### src/rtl/masked_gadget_pkg.sv
// rtl/masked_gadget_pkg.sv - shared share-index helpers and cross-term schedule for masked gadgets
// Purpose: legal parameter ranges, mod-NSHARES index arithmetic and the
//          per-stage product schedule used by the masked AND pipeline.
// Ports:   none (package).
package masked_gadget_pkg;

    localparam int NSHARES_MIN = 2;
    localparam int NSHARES_MAX = 8;
    localparam int WIDTH_MIN   = 1;

    typedef struct packed {
        logic [3:0] a_idx;
        logic [3:0] b_idx;
    } term_t;

    function automatic int share_add(input int n, input int i, input int k);
        return (i + k) % n;
    endfunction

    // Stage t of an n-share gadget adds a[a_idx] & b[b_idx] into column i.
    // t in 1..n-1 are cross terms, t >= n is the diagonal. Odd stages pair
    // a_i with a b share ahead of it, even stages pair b_i with an a share
    // ahead of it, so every off-diagonal product lands in exactly one column.
    function automatic term_t term_idx(input int n, input int t, input int i);
        term_t r;
        if (t >= n) begin
            r.a_idx = 4'(i);
            r.b_idx = 4'(i);
        end else if ((t % 2) == 1) begin
            r.a_idx = 4'(i);
            r.b_idx = 4'(share_add(n, i, (t + 1) / 2));
        end else begin
            r.a_idx = 4'(share_add(n, i, t / 2));
            r.b_idx = 4'(i);
        end
        return r;
    endfunction

endpackage

### src/rtl/masked_and_stage.sv
// rtl/masked_and_stage.sv - one pipeline stage of the masked AND gadget
// Purpose: registers the operand copies and NSHARES columns, adding the
//          product selected by stage index T into each column.
// Ports:   clk, rst_n (async, active-low), adv (stage enable),
//          a_d/b_d/col_d registered inputs from the previous stage,
//          a_q/b_q/col_q registered outputs to the next stage.
module masked_and_stage
    import masked_gadget_pkg::*;
#(
    parameter int NSHARES = 3,
    parameter int WIDTH   = 1,
    parameter int T       = 1
) (
    input  logic                       clk,
    input  logic                       rst_n,
    input  logic                       adv,
    input  logic [NSHARES*WIDTH-1:0]   a_d,
    input  logic [NSHARES*WIDTH-1:0]   b_d,
    input  logic [NSHARES*WIDTH-1:0]   col_d,
    output logic [NSHARES*WIDTH-1:0]   a_q,
    output logic [NSHARES*WIDTH-1:0]   b_q,
    output logic [NSHARES*WIDTH-1:0]   col_q
);

    logic [NSHARES*WIDTH-1:0] col_nxt;

    for (genvar i = 0; i < NSHARES; i++) begin : g_col
        localparam term_t TI = term_idx(NSHARES, T, i);
        localparam int    AI = int'(TI.a_idx);
        localparam int    BI = int'(TI.b_idx);
        assign col_nxt[i*WIDTH +: WIDTH] = col_d[i*WIDTH +: WIDTH]
            ^ (a_d[AI*WIDTH +: WIDTH] & b_d[BI*WIDTH +: WIDTH]);
    end

    always_ff @(posedge clk or negedge rst_n) begin
        if (!rst_n) begin
            a_q   <= '0;
            b_q   <= '0;
            col_q <= '0;
        end else if (adv) begin
            a_q   <= a_d;
            b_q   <= b_d;
            col_q <= col_nxt;
        end
    end

endmodule

### src/rtl/masked_and_pipe.sv
// rtl/masked_and_pipe.sv - pipelined NSHARES-share masked AND over WIDTH lanes
// Purpose: q = a & b in shared form; capture stage folds rand_in into a
//          zero-sum mask, then NSHARES-1 cross stages and one diagonal stage.
// Ports:   clk, rst_n (async, active-low), in_valid/in_ready, a_sh, b_sh,
//          rand_in, out_valid/out_ready, q_sh.
module masked_and_pipe
    import masked_gadget_pkg::*;
#(
    parameter int NSHARES = 3,
    parameter int WIDTH   = 1
) (
    input  logic                           clk,
    input  logic                           rst_n,
    input  logic                           in_valid,
    output logic                           in_ready,
    input  logic [NSHARES*WIDTH-1:0]       a_sh,
    input  logic [NSHARES*WIDTH-1:0]       b_sh,
    input  logic [(NSHARES-1)*WIDTH-1:0]   rand_in,
    output logic                           out_valid,
    input  logic                           out_ready,
    output logic [NSHARES*WIDTH-1:0]       q_sh
);

    localparam int SW = NSHARES * WIDTH;

    logic            adv;
    logic [SW-1:0]   mask;
    logic [WIDTH-1:0] mask_last;
    logic [SW-1:0]   a_c, b_c, col_c;
    logic [NSHARES:0] v;

    logic [SW-1:0]   a_p   [0:NSHARES-1];
    logic [SW-1:0]   b_p   [0:NSHARES-1];
    logic [SW-1:0]   col_p [0:NSHARES];
    logic [SW-1:0]   a_unused, b_unused;

    // Whole-pipe stall: nothing moves while a result waits downstream.
    assign adv      = !out_valid || out_ready;
    assign in_ready = adv;

    // Last mask word is the XOR of all fresh words, so the masks sum to zero.
    always_comb begin
        mask      = '0;
        mask_last = '0;
        for (int j = 0; j < NSHARES - 1; j++) begin
            mask[j*WIDTH +: WIDTH] = rand_in[j*WIDTH +: WIDTH];
            mask_last              = mask_last ^ rand_in[j*WIDTH +: WIDTH];
        end
        mask[(NSHARES-1)*WIDTH +: WIDTH] = mask_last;
    end

    always_ff @(posedge clk or negedge rst_n) begin
        if (!rst_n) begin
            a_c   <= '0;
            b_c   <= '0;
            col_c <= '0;
            v     <= '0;
        end else if (adv) begin
            a_c   <= a_sh;
            b_c   <= b_sh;
            col_c <= mask;
            v     <= {v[NSHARES-1:0], in_valid};
        end
    end

    assign a_p[0]   = a_c;
    assign b_p[0]   = b_c;
    assign col_p[0] = col_c;

    for (genvar t = 1; t <= NSHARES; t++) begin : g_stage
        if (t < NSHARES) begin : g_cross
            masked_and_stage #(.NSHARES(NSHARES), .WIDTH(WIDTH), .T(t)) u_stage (
                .clk   (clk),
                .rst_n (rst_n),
                .adv   (adv),
                .a_d   (a_p[t-1]),
                .b_d   (b_p[t-1]),
                .col_d (col_p[t-1]),
                .a_q   (a_p[t]),
                .b_q   (b_p[t]),
                .col_q (col_p[t])
            );
        end else begin : g_diag
            // Operands are not needed past the diagonal stage.
            masked_and_stage #(.NSHARES(NSHARES), .WIDTH(WIDTH), .T(t)) u_stage (
                .clk   (clk),
                .rst_n (rst_n),
                .adv   (adv),
                .a_d   (a_p[t-1]),
                .b_d   (b_p[t-1]),
                .col_d (col_p[t-1]),
                .a_q   (a_unused),
                .b_q   (b_unused),
                .col_q (col_p[t])
            );
        end
    end

    assign out_valid = v[NSHARES];
    assign q_sh      = col_p[NSHARES];

endmodule

### config.mk
export PLATFORM = asap7
export DESIGN_NAME = masked_and_pipe
export DESIGN_NICKNAME = d
export VERILOG_FILES = /design/src/rtl/masked_gadget_pkg.sv /design/src/rtl/masked_and_stage.sv /design/src/rtl/masked_and_pipe.sv
export SDC_FILE = /design/constraint.sdc
export NUM_CORES = 1
export LEC_CHECK = 0
export BUFFER_PORTS_ARGS = -buffer_cell BUFx4_ASAP7_75t_R
export CAP_MARGIN = 10
export CELL_PAD_IN_SITES_DETAIL_PLACEMENT = 2
export CELL_PAD_IN_SITES_GLOBAL_PLACEMENT = 2
export CORE_AREA = 1.5 1.5 10.9 11.1
export CORNER = BC
export DETAILED_ROUTE_END_ITERATION = 6
export DIE_AREA = 0 0 12.4 12.6
export PLACE_DENSITY_LB_ADDON = 0.1
export SYNTH_ARGS = -nofsm -noshare
export SYNTH_HDL_FRONTEND = slang
export SYNTH_SLANG_ARGS = --single-unit
### constraint.sdc
# times in ps, capacitances in fF
create_clock -name clk -period 140 [get_ports clk]
set_input_delay 28 -clock clk [delete_from_list [all_inputs] [get_ports clk]]
set_output_delay 28 -clock clk [all_outputs]
set_load 1 [all_outputs]
==> results of run 1 <==
## layout make-up
type | count | share of cell area
Clock buffer | 7 | 0.01599
Tap cell | 70 | 0.06396
Tie cell | 34 | 0.04660
Timing Repair Buffer | 31 | 0.1115
Inverter | 14 | 0.02147
Multi-Input combinational cell | 87 | 0.3367
Sequential cell | 34 | 0.4038
## path summary, 6_finish.rpt
kind / startpoint / end / slack [ps]
max: v[3] / in_ready / -22
min: rst_n / g_stage[2].g_cross.u_stage.b_q[0] / 10
max reg2reg: v[3] / g_stage[3].g_diag.u_stage.col_q[1] / -12
min reg2reg: v[1] / v[1] / 40
max in group asynchronous: rst_n / a_c[2] / 112
min in group clk: rand_in[1] / col_c[2] / 15
## Yosys cell counts
| cell type | instances |
|---|---|
| NOR3x1 | 9 |
| NOR2x2 | 1 |
| AOI21x1 | 14 |
| INVx1 | 13 |
| TIEHIx1 | 1 |
| BUFx4f | 2 |
| NAND2x1 | 1 |
| BUFx2 | 6 |
| OR3x1 | 10 |
| DFFASRHQNx1 | 34 |
| AO31x2 | 9 |
| OA21x2 | 23 |
| BUFx3 | 4 |
| XNOR2x2 | 1 |
| BUFx6f | 1 |
| AO21x1 | 9 |
| BUFx12f | 1 |
| INVx3 | 1 |
| OAI21x1 | 10 |
## stage by stage
| step | power, mW | hold slack, ps | setup TNS [ps] | instances |
|---|---|---|---|---|
| floorplan | 1.333 | 11.10 | 0 | 183 |
| global placement | 1.413 | 39.22 | 0 | 261 |
| detailed placement | 1.427 | 39.43 | 0 | 261 |
| CTS | 1.662 | 0.008035 | -90.59 | 274 |
| global route | 1.749 | 8.551 | -171.5 | 277 |
| finish | 1.678 | 9.999 | -93.30 | 277 |
## state kept, by name, indices dropped and copies added (netlist names)
signal / cells
g_stage.g_cross.u_stage.a_q: 6
g_stage.g_cross.u_stage.b_q: 6
g_stage.g_cross.u_stage.col_q: 6
v: 4
a_c: 3
b_c: 3
col_c: 3
g_stage.g_diag.u_stage.col_q: 3
## placed cells by master (no fill, tap or decap), types with 8 or more instances in the layout
| master | instances |
|---|---|
| OAI21x1 | 10 |
| NOR3x1 | 9 |
| AOI21x1 | 14 |
| BUFx3 | 9 |
| BUFx2 | 8 |
| AO31x2 | 9 |
| BUFx4 | 11 |
| AO21x1 | 9 |
| DFFASRHQNx1 | 34 |
| TIEHIx1 | 34 |
| OA21x2 | 23 |
| INVx1 | 12 |
| OR3x1 | 10 |
## layer usage
metal  up-vias  routed length [um]  track usage
M7           -                   0            0
M6           0                   0            0
M5           0                   7      0.01155
M4          10                  28      0.01780
M3          33                 250      0.07977
M2         861                 217      0.09072
M1         592                   -            -
## kinds of logic after synthesis
family / Yosys count / share of synthesized area
buffers and inverters: 28 / 0.08041
xor gates and xnor gates: 1 / 0.006229
other: 1 / 0.001699
and+or+nand+nor: 21 / 0.09909
DFF: 34 / 0.5006
AOI/OAI and AO/OA: 65 / 0.3120
## worst reg2reg max path, stage by stage (launching register included)
cell and delay, ps:
DFFASRHQNx1 48, BUFx3 18, NOR2x2 10, INVx4 8, BUFx3 21, BUFx6f 19, AO31x2 17
## report_power, final
part / leakage [nW] / internal (mW) / switching, mW
sequential: 4.04 / 0.587 / 0.196
clock: 0.304 / 0.0664 / 0.116
combinational: 8.82 / 0.393 / 0.321
total: 13.2 / 1.05 / 0.632
## timing repair
action / 4_1_cts / 5_1_grt
cloned: 0 / 1
hold endpoints to repair: 0 / 13
setup buffers: 6 / 1
gates resized for setup: 10 / 9
pin swaps: 1 / 0
hold buffers: 0 / 1
endpoints found under the setup margin: 5 / 30
==> results.md, run 1 <==
* Row cnt at 35
* Synth Instances at 150
* Period utilization at 1.158
* CP max FO at 2
* Fin. Hold Viols at 0
* Global router's overall resource usage at 0.04078
* Ys Warns at 1
* #FFs+latches synth at 34
* Sequential Area at 12.89 um2
* Final core utilization at 0.3615
* Worst IR Drop VDD at 0.008496 V
* Worst path bufs/invs at 3
* Root buf cell: BUFx2
* Initial DRC count at 32
* WP depth at 4
* Final setup viols at 16
* Setup ws final at -22.09 ps
* P_leak at 13.16 nW
* Min-Delay Path Class: input port to asynchronous set/reset pin
* Post-DP HPWL at 343.5 um
* Setup CP Type: flop to output port
* Crit-path cells: BUFx3 -> NOR2x2 -> INVx4 -> BUFx6f
* Dpl ws at 0.4022 ps
* Worst path max stage delay at 48 ps
* RSZ-0062 raised after global routing: yes
* Die Y at 12.60 um
* Area grow syn2layout at 23.95%
* Final nets at 219
* GPL Wtd Cong at 0.5003
* CTS tree: built
* Largest net degree at the start of global routing at 35
* Failing checks: negative setup slack
* Pins Over Slew Limit at 0
* Mean area per synthesized cell at 0.1717 um2
* Synth unique cells at 19
* Reg clk slew, reported paths at 22 ps
* Skew final at 2.450 ps
* Vias in the first global route at 1545
* Synthesized area at 25.75 um2
* Die Area at 156.2 um2
* Clock sinks at 34
* Total number of vias at 1496
* Worst Tran Pin Value at 64.14 ps
* Family with the most delay on the worst path: flip-flops
* Core ar. at 88.28 um2
* Share of layout cells above drive strength 1 at 0.3575
* Maxcap violations at 0
* CP required at 112 ps
* Area leader, netlist: DFFASRHQNx1
* DRC at 0
* Top Ports at 17
* Area contributors post-synth: DFFASRHQNx1, OA21x2, AO31x2
* H-Tree Depth at 2
* WL final at 503 um
* Final non-filler cell area at 31.92 um2
* Slew HR at 0.7996
* Synth top area share at 0.5006
* IO Port Bufs at 16
* Highest Clock Rate at 6170 MHz
* Seq/Total Area, Yosys at 0.5006
* Outcome: finished, violations left
* Worst-skew pair later-pin latency at 37 ps
* Drt pass-1 iters at 3
* Critical path startpoint category: flop
* CP Data Arrival Time at 134 ps
* N_diodes at 0
* Routed Antenna Nets at 0
* Dpl cell area at 30.08 um2
* Fin crit period at 162.1 ps
* Area of the multi-input gates at 10.75 um2
* Initial Util at 0.2917
* Fillcell total at 502
* Wirelength per Cell at 1.816 um
* Crit. End Element: output port
* Routed vias/inst at 5.401
* FF-to-FF path depth at 6
* First-pass GRT wire length at 801 um
* Slowest stage cell, crit path: DFFASRHQNx1
* Die Width at 12.40 um
* Clock Path Buffers at 2
* CTS buffer count at 5
* Power density over the cells at 52560 mW/mm2
* Congestion Overflow GR at 0
No activity file was read; power rests on OpenSTA's default activity.
==> inputs of run 2 (changes only) <==
HOLD_SLACK_MARGIN = 12.0   (was default)
==> run 2 against run 1 <==
Net effect:
- the flow still finishes with violations (negative setup slack)
- register-to-register slack barely moved
- via count barely moved
- fmax barely moved
- power barely moved
- final cell count rose by 0.72%
- first-iteration DRC count fell by 9.4%
- core utilization rose by 0.17 points
==> results.md, run 2 (synthesis gave the netlist of run 1 again) <==
* Initial DRC count at 29 (was 32)
* Hold WS at 14.83 ps (was 9.999 ps)
* Maxcap violations at 0 (unchanged)
* CP max FO at 2 (unchanged)
* Skew final at 2.593 ps (was 2.450 ps)
* Worst IR Drop VDD at 0.008495 V (was 0.008496 V)
* Share of layout cells above drive strength 1 at 0.3636 (was 0.3575)
* Area grow syn2layout at 24.52% (was 23.95%)
* FF-to-FF path depth at 6 (unchanged)
* Setup ws final at -21.94 ps (was -22.09 ps)
* IO Port Bufs at 16 (unchanged)
* Pwr Total at 1.679 mW (was 1.678 mW)
* Congestion Overflow GR at 0 (unchanged)
* Worst-skew pair later-pin latency at 37 ps (about the same)
* Outcome: finished, violations left (unchanged)
* Die Y at 12.60 um (unchanged)
* CP Data Arrival Time at 134 ps (about the same)
* Worst Tran Pin Value at 63.42 ps (was 64.14 ps)
* M4 WL at 28 um (unchanged)
* GPL Wtd Cong at 0.5003 (unchanged)
* Clock sinks at 34 (unchanged)
* Worst path max stage delay at 48 ps (about the same)
* Top sig layer: M5 (unchanged)
* Setup CP Type: flop to output port (unchanged)
* Wire length on M2 at 218 um (was 217 um)
* Crit. Startpoint: v[3] (unchanged)
* First-pass GRT wire length at 805 um (was 801 um)
* DRC at 0 (unchanged)
* Fillcell total at 504 (was 502)
* Clock Path Buffers at 2 (unchanged)
* CTS buffer count at 5 (unchanged)
* Power density over the cells at 52360 mW/mm2 (was 52560 mW/mm2)
* Fin. Hold Viols at 0 (unchanged)
* Global router's overall resource usage at 0.04096 (was 0.04078)
* Total number of vias at 1497 (was 1496)
* Slew HR at 0.8018 (was 0.7996)
* Root buf cell: BUFx2 (unchanged)
* Die Width at 12.40 um (unchanged)
* FF-to-FF End: g_stage[3].g_diag.u_stage.col_q[1] (unchanged)
* Slowest stage cell, crit path: DFFASRHQNx1 (unchanged)
* WL final at 506 um (was 503 um)
* Reg2reg setup slack at -11 ps (was -12 ps)
* Area of the multi-input gates at 10.75 um2 (unchanged)
* CP required at 112 ps (about the same)
* P_leak at 13.25 nW (was 13.16 nW)
* Drt pass-1 iters at 3 (unchanged)
* H-Tree Depth at 2 (unchanged)
* Most frequent cells in the layout: DFFASRHQNx1, TIEHIx1, OA21x2, AOI21x1, INVx1 (unchanged)
* FF-to-FF Start: v[3] (unchanged)
* Routed Antenna Nets at 0 (unchanged)
* Routed vias/inst at 5.366 (was 5.401)
* Crit path to: in_ready (unchanged)
* Largest net degree at the start of global routing at 34 (was 35)
* Failing checks: negative setup slack (unchanged)
* M3 wire len at 253 um (was 250 um)
* Reg clk slew, reported paths at 21 ps (was 22 ps)
* Vias in the first global route at 1558 (was 1545)
* Core ar. at 88.28 um2 (unchanged)
* Top Ports at 17 (unchanged)
* Final setup viols at 16 (unchanged)
* Initial Util at 0.2917 (unchanged)
* Crit. End Element: output port (unchanged)
* Period utilization at 1.157 (was 1.158)
* Critical path startpoint category: flop (unchanged)
* Fin crit period at 161.9 ps (was 162.1 ps)
* Crit-path cells: BUFx3 -> NOR2x2 -> INVx4 -> BUFx6f (unchanged)
* Min-Delay Path Class: input port to flop (was input port to asynchronous set/reset pin)
* Top flop regs: g_stage.g_cross.u_stage.a_q: 6 flops, g_stage.g_cross.u_stage.b_q: 6 flops, g_stage.g_cross.u_stage.col_q: 6 flops (unchanged)
* Row cnt at 35 (unchanged)
* Wirelength per Cell at 1.814 um (was 1.816 um)
* CTS tree: built (unchanged)
* Pins Over Slew Limit at 0 (unchanged)
* Post-DP HPWL at 343.5 um (unchanged)
* Final nets at 221 (was 219)
* N_diodes at 0 (unchanged)
* Sequential Area at 12.89 um2 (unchanged)
* RSZ-0062 raised after global routing: yes (unchanged)
* Highest Clock Rate at 6175 MHz (was 6170 MHz)
* Die Area at 156.2 um2 (unchanged)
## run 2: cell types whose count changed in the layout (fill, tap and decap cells not counted), sizes merged
cell | before | now
BUF | 38 | 40
## run 2: where the power goes
group / leakage [nW] / internal, mW / switching (mW) / total, mW
Combinational: 8.91 / 0.393 / 0.321 / 0.714
Clock: 0.304 / 0.0664 / 0.116 / 0.182
Sequential: 4.04 / 0.587 / 0.195 / 0.782
## run 2: worst min path at each step
stage	end	slack, ps	start	cells after the start
after detailed placement	v[1]	39	v[1]	1
after global placement	v[1]	39	v[1]	1
after CTS	col_c[2]	14	rand_in[1]	3
final	col_c[2]	15	rand_in[1]	3
after global routing	col_c[2]	13	rand_in[1]	3
after floorplan	a_c[0]	11	rst_n	0
## run 2: routing by layer
metal	GRT usage	vias up
M5	0.01155	0
M6	0	0
M1	-	596
M2	0.09142	858
M4	0.01754	10
M7	0	-
M3	0.08015	33
## run 2: final cells by class
type | instances | share of cell area
Sequential cell | 34 | 0.4020
Multi-Input combinational cell | 87 | 0.3352
Timing Repair Buffer | 33 | 0.1155
Tap cell | 70 | 0.06367
Tie cell | 34 | 0.04638
Inverter | 14 | 0.02137
Clock buffer | 7 | 0.01592
## run 2: what timing repair did
| item | CTS | global route |
|---|---|---|
| hold buffers | 3 | 0 |
| endpoints found under the hold margin | 34 | 0 |
| gates cloned | 0 | 1 |
| endpoints found under the setup margin | 5 | 30 |
| setup buffers | 6 | 1 |
| pin swaps | 1 | 0 |
| gates resized for setup | 10 | 9 |
## run 2: worst max-delay path: cells and delay by family (launching register included)
kind	cells	cell delay (ps)
flops	1	48
buf+inv	3	37
simple gates	1	10
## run 2: per-stage QoR
step	instances	setup TNS, ps	area [um2]	setup WS, ps	utilization
3_5_place_dp	261	0	30.08	0.4022	0.3407
4_1_cts	277	-90.59	31.52	-24.13	0.3571
3_3_place_gp	261	0	30.08	0.7395	0.3407
2_1_floorplan	183	0	27.19	13.36	-
6_report	279	-92.11	32.06	-21.94	0.3632
5_1_grt	279	-171.5	32.06	-28.36	0.3632
==> inputs of run 3 (changes only) <==
GPL_TIMING_DRIVEN = 0   (was default)
==> run 3 against run 2 <==
Net effect:
- highest routed layer unchanged
- clock power is essentially flat
- routed wire length grew 11%
- clock-buffer cell count is the same
- the run still ends with negative setup slack unresolved
==> results.md, run 3 (synthesis gave the netlist of run 1 again) <==
* CTS buffer count at 5 (unchanged)
* Clk pwr share at 0.098 (was 0.109)
* Clock Path Buffers at 2 (unchanged)
* Fin. Hold Viols at 0 (unchanged)
* Largest net degree at the start of global routing at 33 (was 34)
* Drt pass-1 iters at 2 (was 3)
* P_leak at 15.01 nW (was 13.25 nW)
* WL final at 560 um (was 506 um)
* Initial DRC count at 39 (was 29)
* Placed cell count at 268 (was 261)
* Total number of vias at 1581 (was 1497)
* Top flop regs: g_stage.g_cross.u_stage.a_q: 6 flops, g_stage.g_cross.u_stage.b_q: 6 flops, g_stage.g_cross.u_stage.col_q: 6 flops (unchanged)
* CP Data Arrival Time at 194 ps (was 134 ps)
* Worst path max stage delay at 45 ps (was 48 ps)
* Post-DP HPWL at 391.2 um (was 343.5 um)
* Top Ports at 17 (unchanged)
* Switching power at 0.7089 mW (was 0.6323 mW)
* Dpl cell area at 30.76 um2 (was 30.08 um2)
* Slowest stage cell, crit path: DFFASRHQNx1 (unchanged)
* Reg clk slew, reported paths at 23 ps (was 21 ps)
* Row cnt at 35 (unchanged)
* Die Width at 12.40 um (unchanged)
* Worst hold path cell count at 3 (unchanged)
* Worst Tran Pin Value at 69.71 ps (was 63.42 ps)
* Setup ws final at -29.88 ps (was -21.94 ps)
* First-pass GRT wire length at 917 um (was 805 um)
* Worst IR Drop VDD at 0.008029 V (was 0.008495 V)
* Congestion Overflow GR at 0 (unchanged)
* FF-to-FF path depth at 8 (was 6)
* Routed vias/inst at 5.452 (was 5.366)
* FF-to-FF Start: v[3] (unchanged)
* Final nets at 232 (was 221)
* CP max FO at 5 (was 2)
* Clock sinks at 34 (unchanged)
* Area grow syn2layout at 33.92% (was 24.52%)
* Routed Antenna Nets at 0 (unchanged)
* Period utilization at 1.213 (was 1.157)
* CTS tree: built (unchanged)
* Global router's overall resource usage at 0.04688 (was 0.04096)
* Switching share of power at 0.3772 (was 0.3767)
* Initial Util at 0.2917 (unchanged)
* IO Port Bufs at 15 (was 16)
* CP most frequent cell: BUFx6f
* DRC at 0 (unchanged)
* Outcome: finished, violations left (unchanged)
* Crit-path cells: BUFx6f -> BUFx6f -> BUFx3 -> BUFx6f -> BUFx6f -> BUFx6f -> OA21x2 -> AOI21x1 (was BUFx3 -> NOR2x2 -> INVx4 -> BUFx6f)
* Power density over the cells at 54510 mW/mm2 (was 52360 mW/mm2)
* Fin crit period at 169.9 ps (was 161.9 ps)
* RSZ-0062 raised after global routing: yes (unchanged)
* Int Power at 1.171 mW (was 1.046 mW)
* Worst-skew pair later-pin latency at 38 ps (was 37 ps)
* Failing checks: negative setup slack (unchanged)
* Slew HR at 0.7821 (was 0.8018)
* Die Y at 12.60 um (unchanged)
* CP required at 164 ps (was 112 ps)
* Pins Over Slew Limit at 0 (unchanged)
* Maxcap violations at 0 (unchanged)
* Hold path startpoint: rand_in[1] (unchanged)
* Crit. Startpoint: v[3] (unchanged)
* Highest Clock Rate at 5886 MHz (was 6175 MHz)
* Final non-filler cell area at 34.48 um2 (was 32.06 um2)
* Final setup viols at 35 (was 16)
* Most frequent cells in the layout: DFFASRHQNx1, TIEHIx1, OA21x2, AOI21x1, INVx1 (unchanged)
* Die Area at 156.2 um2 (unchanged)
* Root buf cell: BUFx2 (unchanged)
* Share of layout cells above drive strength 1 at 0.4273 (was 0.3636)
* Vias in the first global route at 1705 (was 1558)
* GPL Wtd Cong at 0.4996 (was 0.5003)
* H-Tree Depth at 2 (unchanged)
* Crit. End Element: flop (was output port)
* Comb power frac at 0.480 (was 0.426)
* Sequential fraction of design power at 0.422 (was 0.466)
* Hold WS at 14.55 ps (was 14.83 ps)
* Min-Delay Path Class: input port to flop (unchanged)
* Critical path startpoint category: flop (unchanged)
* Core ar. at 88.28 um2 (unchanged)
* N_diodes at 0 (unchanged)
* Setup CP Type: flop to flop (was flop to output port)
* Final Non-Filler Cells at 290 (was 279)
* Dpl ws at -14.35 ps (was 0.4022 ps)
* Wirelength per Cell at 1.931 um (was 1.814 um)
* Skew final at 3.256 ps (was 2.593 ps)
## run 3: cell count changes in the layout (fill, tap and decap cells not counted), sizes merged
cell and change:
BUF +11
## run 3: worst paths after layout
| path | slack [ps] | to |
|---|---|---|
| setup reg to reg | -30 | g_stage[2].g_cross.u_stage.a_q[0] |
| hold / removal | 15 | col_c[2] |
| hold reg to reg | 40 | v[3] |
| setup / recovery | -30 | g_stage[2].g_cross.u_stage.a_q[0] |
| min in group asynchronous | 20 | g_stage[2].g_cross.u_stage.a_q[1] |
| max in group asynchronous | 79 | g_stage[3].g_diag.u_stage.col_q[1] |
## run 3: metal layers
| metal | track usage | routed length (um) |
|---|---|---|
| M2 | 0.1001 | 225 |
| M3 | 0.09924 | 301 |
| M4 | 0.01729 | 26 |
| M5 | 0.01078 | 7 |
| M6 | 0 | 0 |
| M7 | 0 | 0 |
## run 3: area by class of cell
type | instances | area, um2
buffer | 10 | 1.385
clock buffer | 7 | 0.5103
inverter | 14 | 0.6707
sequential | 34 | 12.89
fill | 502 | 53.80
tap | 70 | 2.041
multi-input combinational | 87 | 11.66
timing repair buffer | 34 | 3.835
tie | 34 | 1.487
## run 3: what timing repair did
action                                  4_1_cts  5_1_grt
hold buffers                                  3        0
pin swaps                                     1        1
endpoints found under the setup margin       18       39
setup buffers                                11        3
gates resized for setup                      31       13
endpoints found under the hold margin        34        0
gates cloned                                  2        1
## run 3: critical path, delay by kind of cell (launching register included)
kind                   cells  cell delay (ps)
AO/OA/AOI/OAI              2               26
buffers and inverters      6               83
flip-flops                 1               45
## run 3: metrics by stage
stage                     setup TNS, ps    util  total power, mW
after floorplan                       0       -            1.333
after global placement           -14.67  0.3485            1.456
after detailed placement         -17.80  0.3485            1.477
after CTS                        -425.7  0.3808            1.842
after global routing             -837.5  0.3906            1.957
final                            -659.1  0.3906            1.880
## run 3: power by group through the flow
stage / Combinational, mW / Clock, mW / Sequential, mW
after detailed placement: 0.675 / 0 / 0.802
after global routing: 0.947 / 0.198 / 0.812
after floorplan: 0.559 / 0 / 0.774
final: 0.902 / 0.184 / 0.794
after global placement: 0.662 / 0 / 0.794
after CTS: 0.868 / 0.189 / 0.786
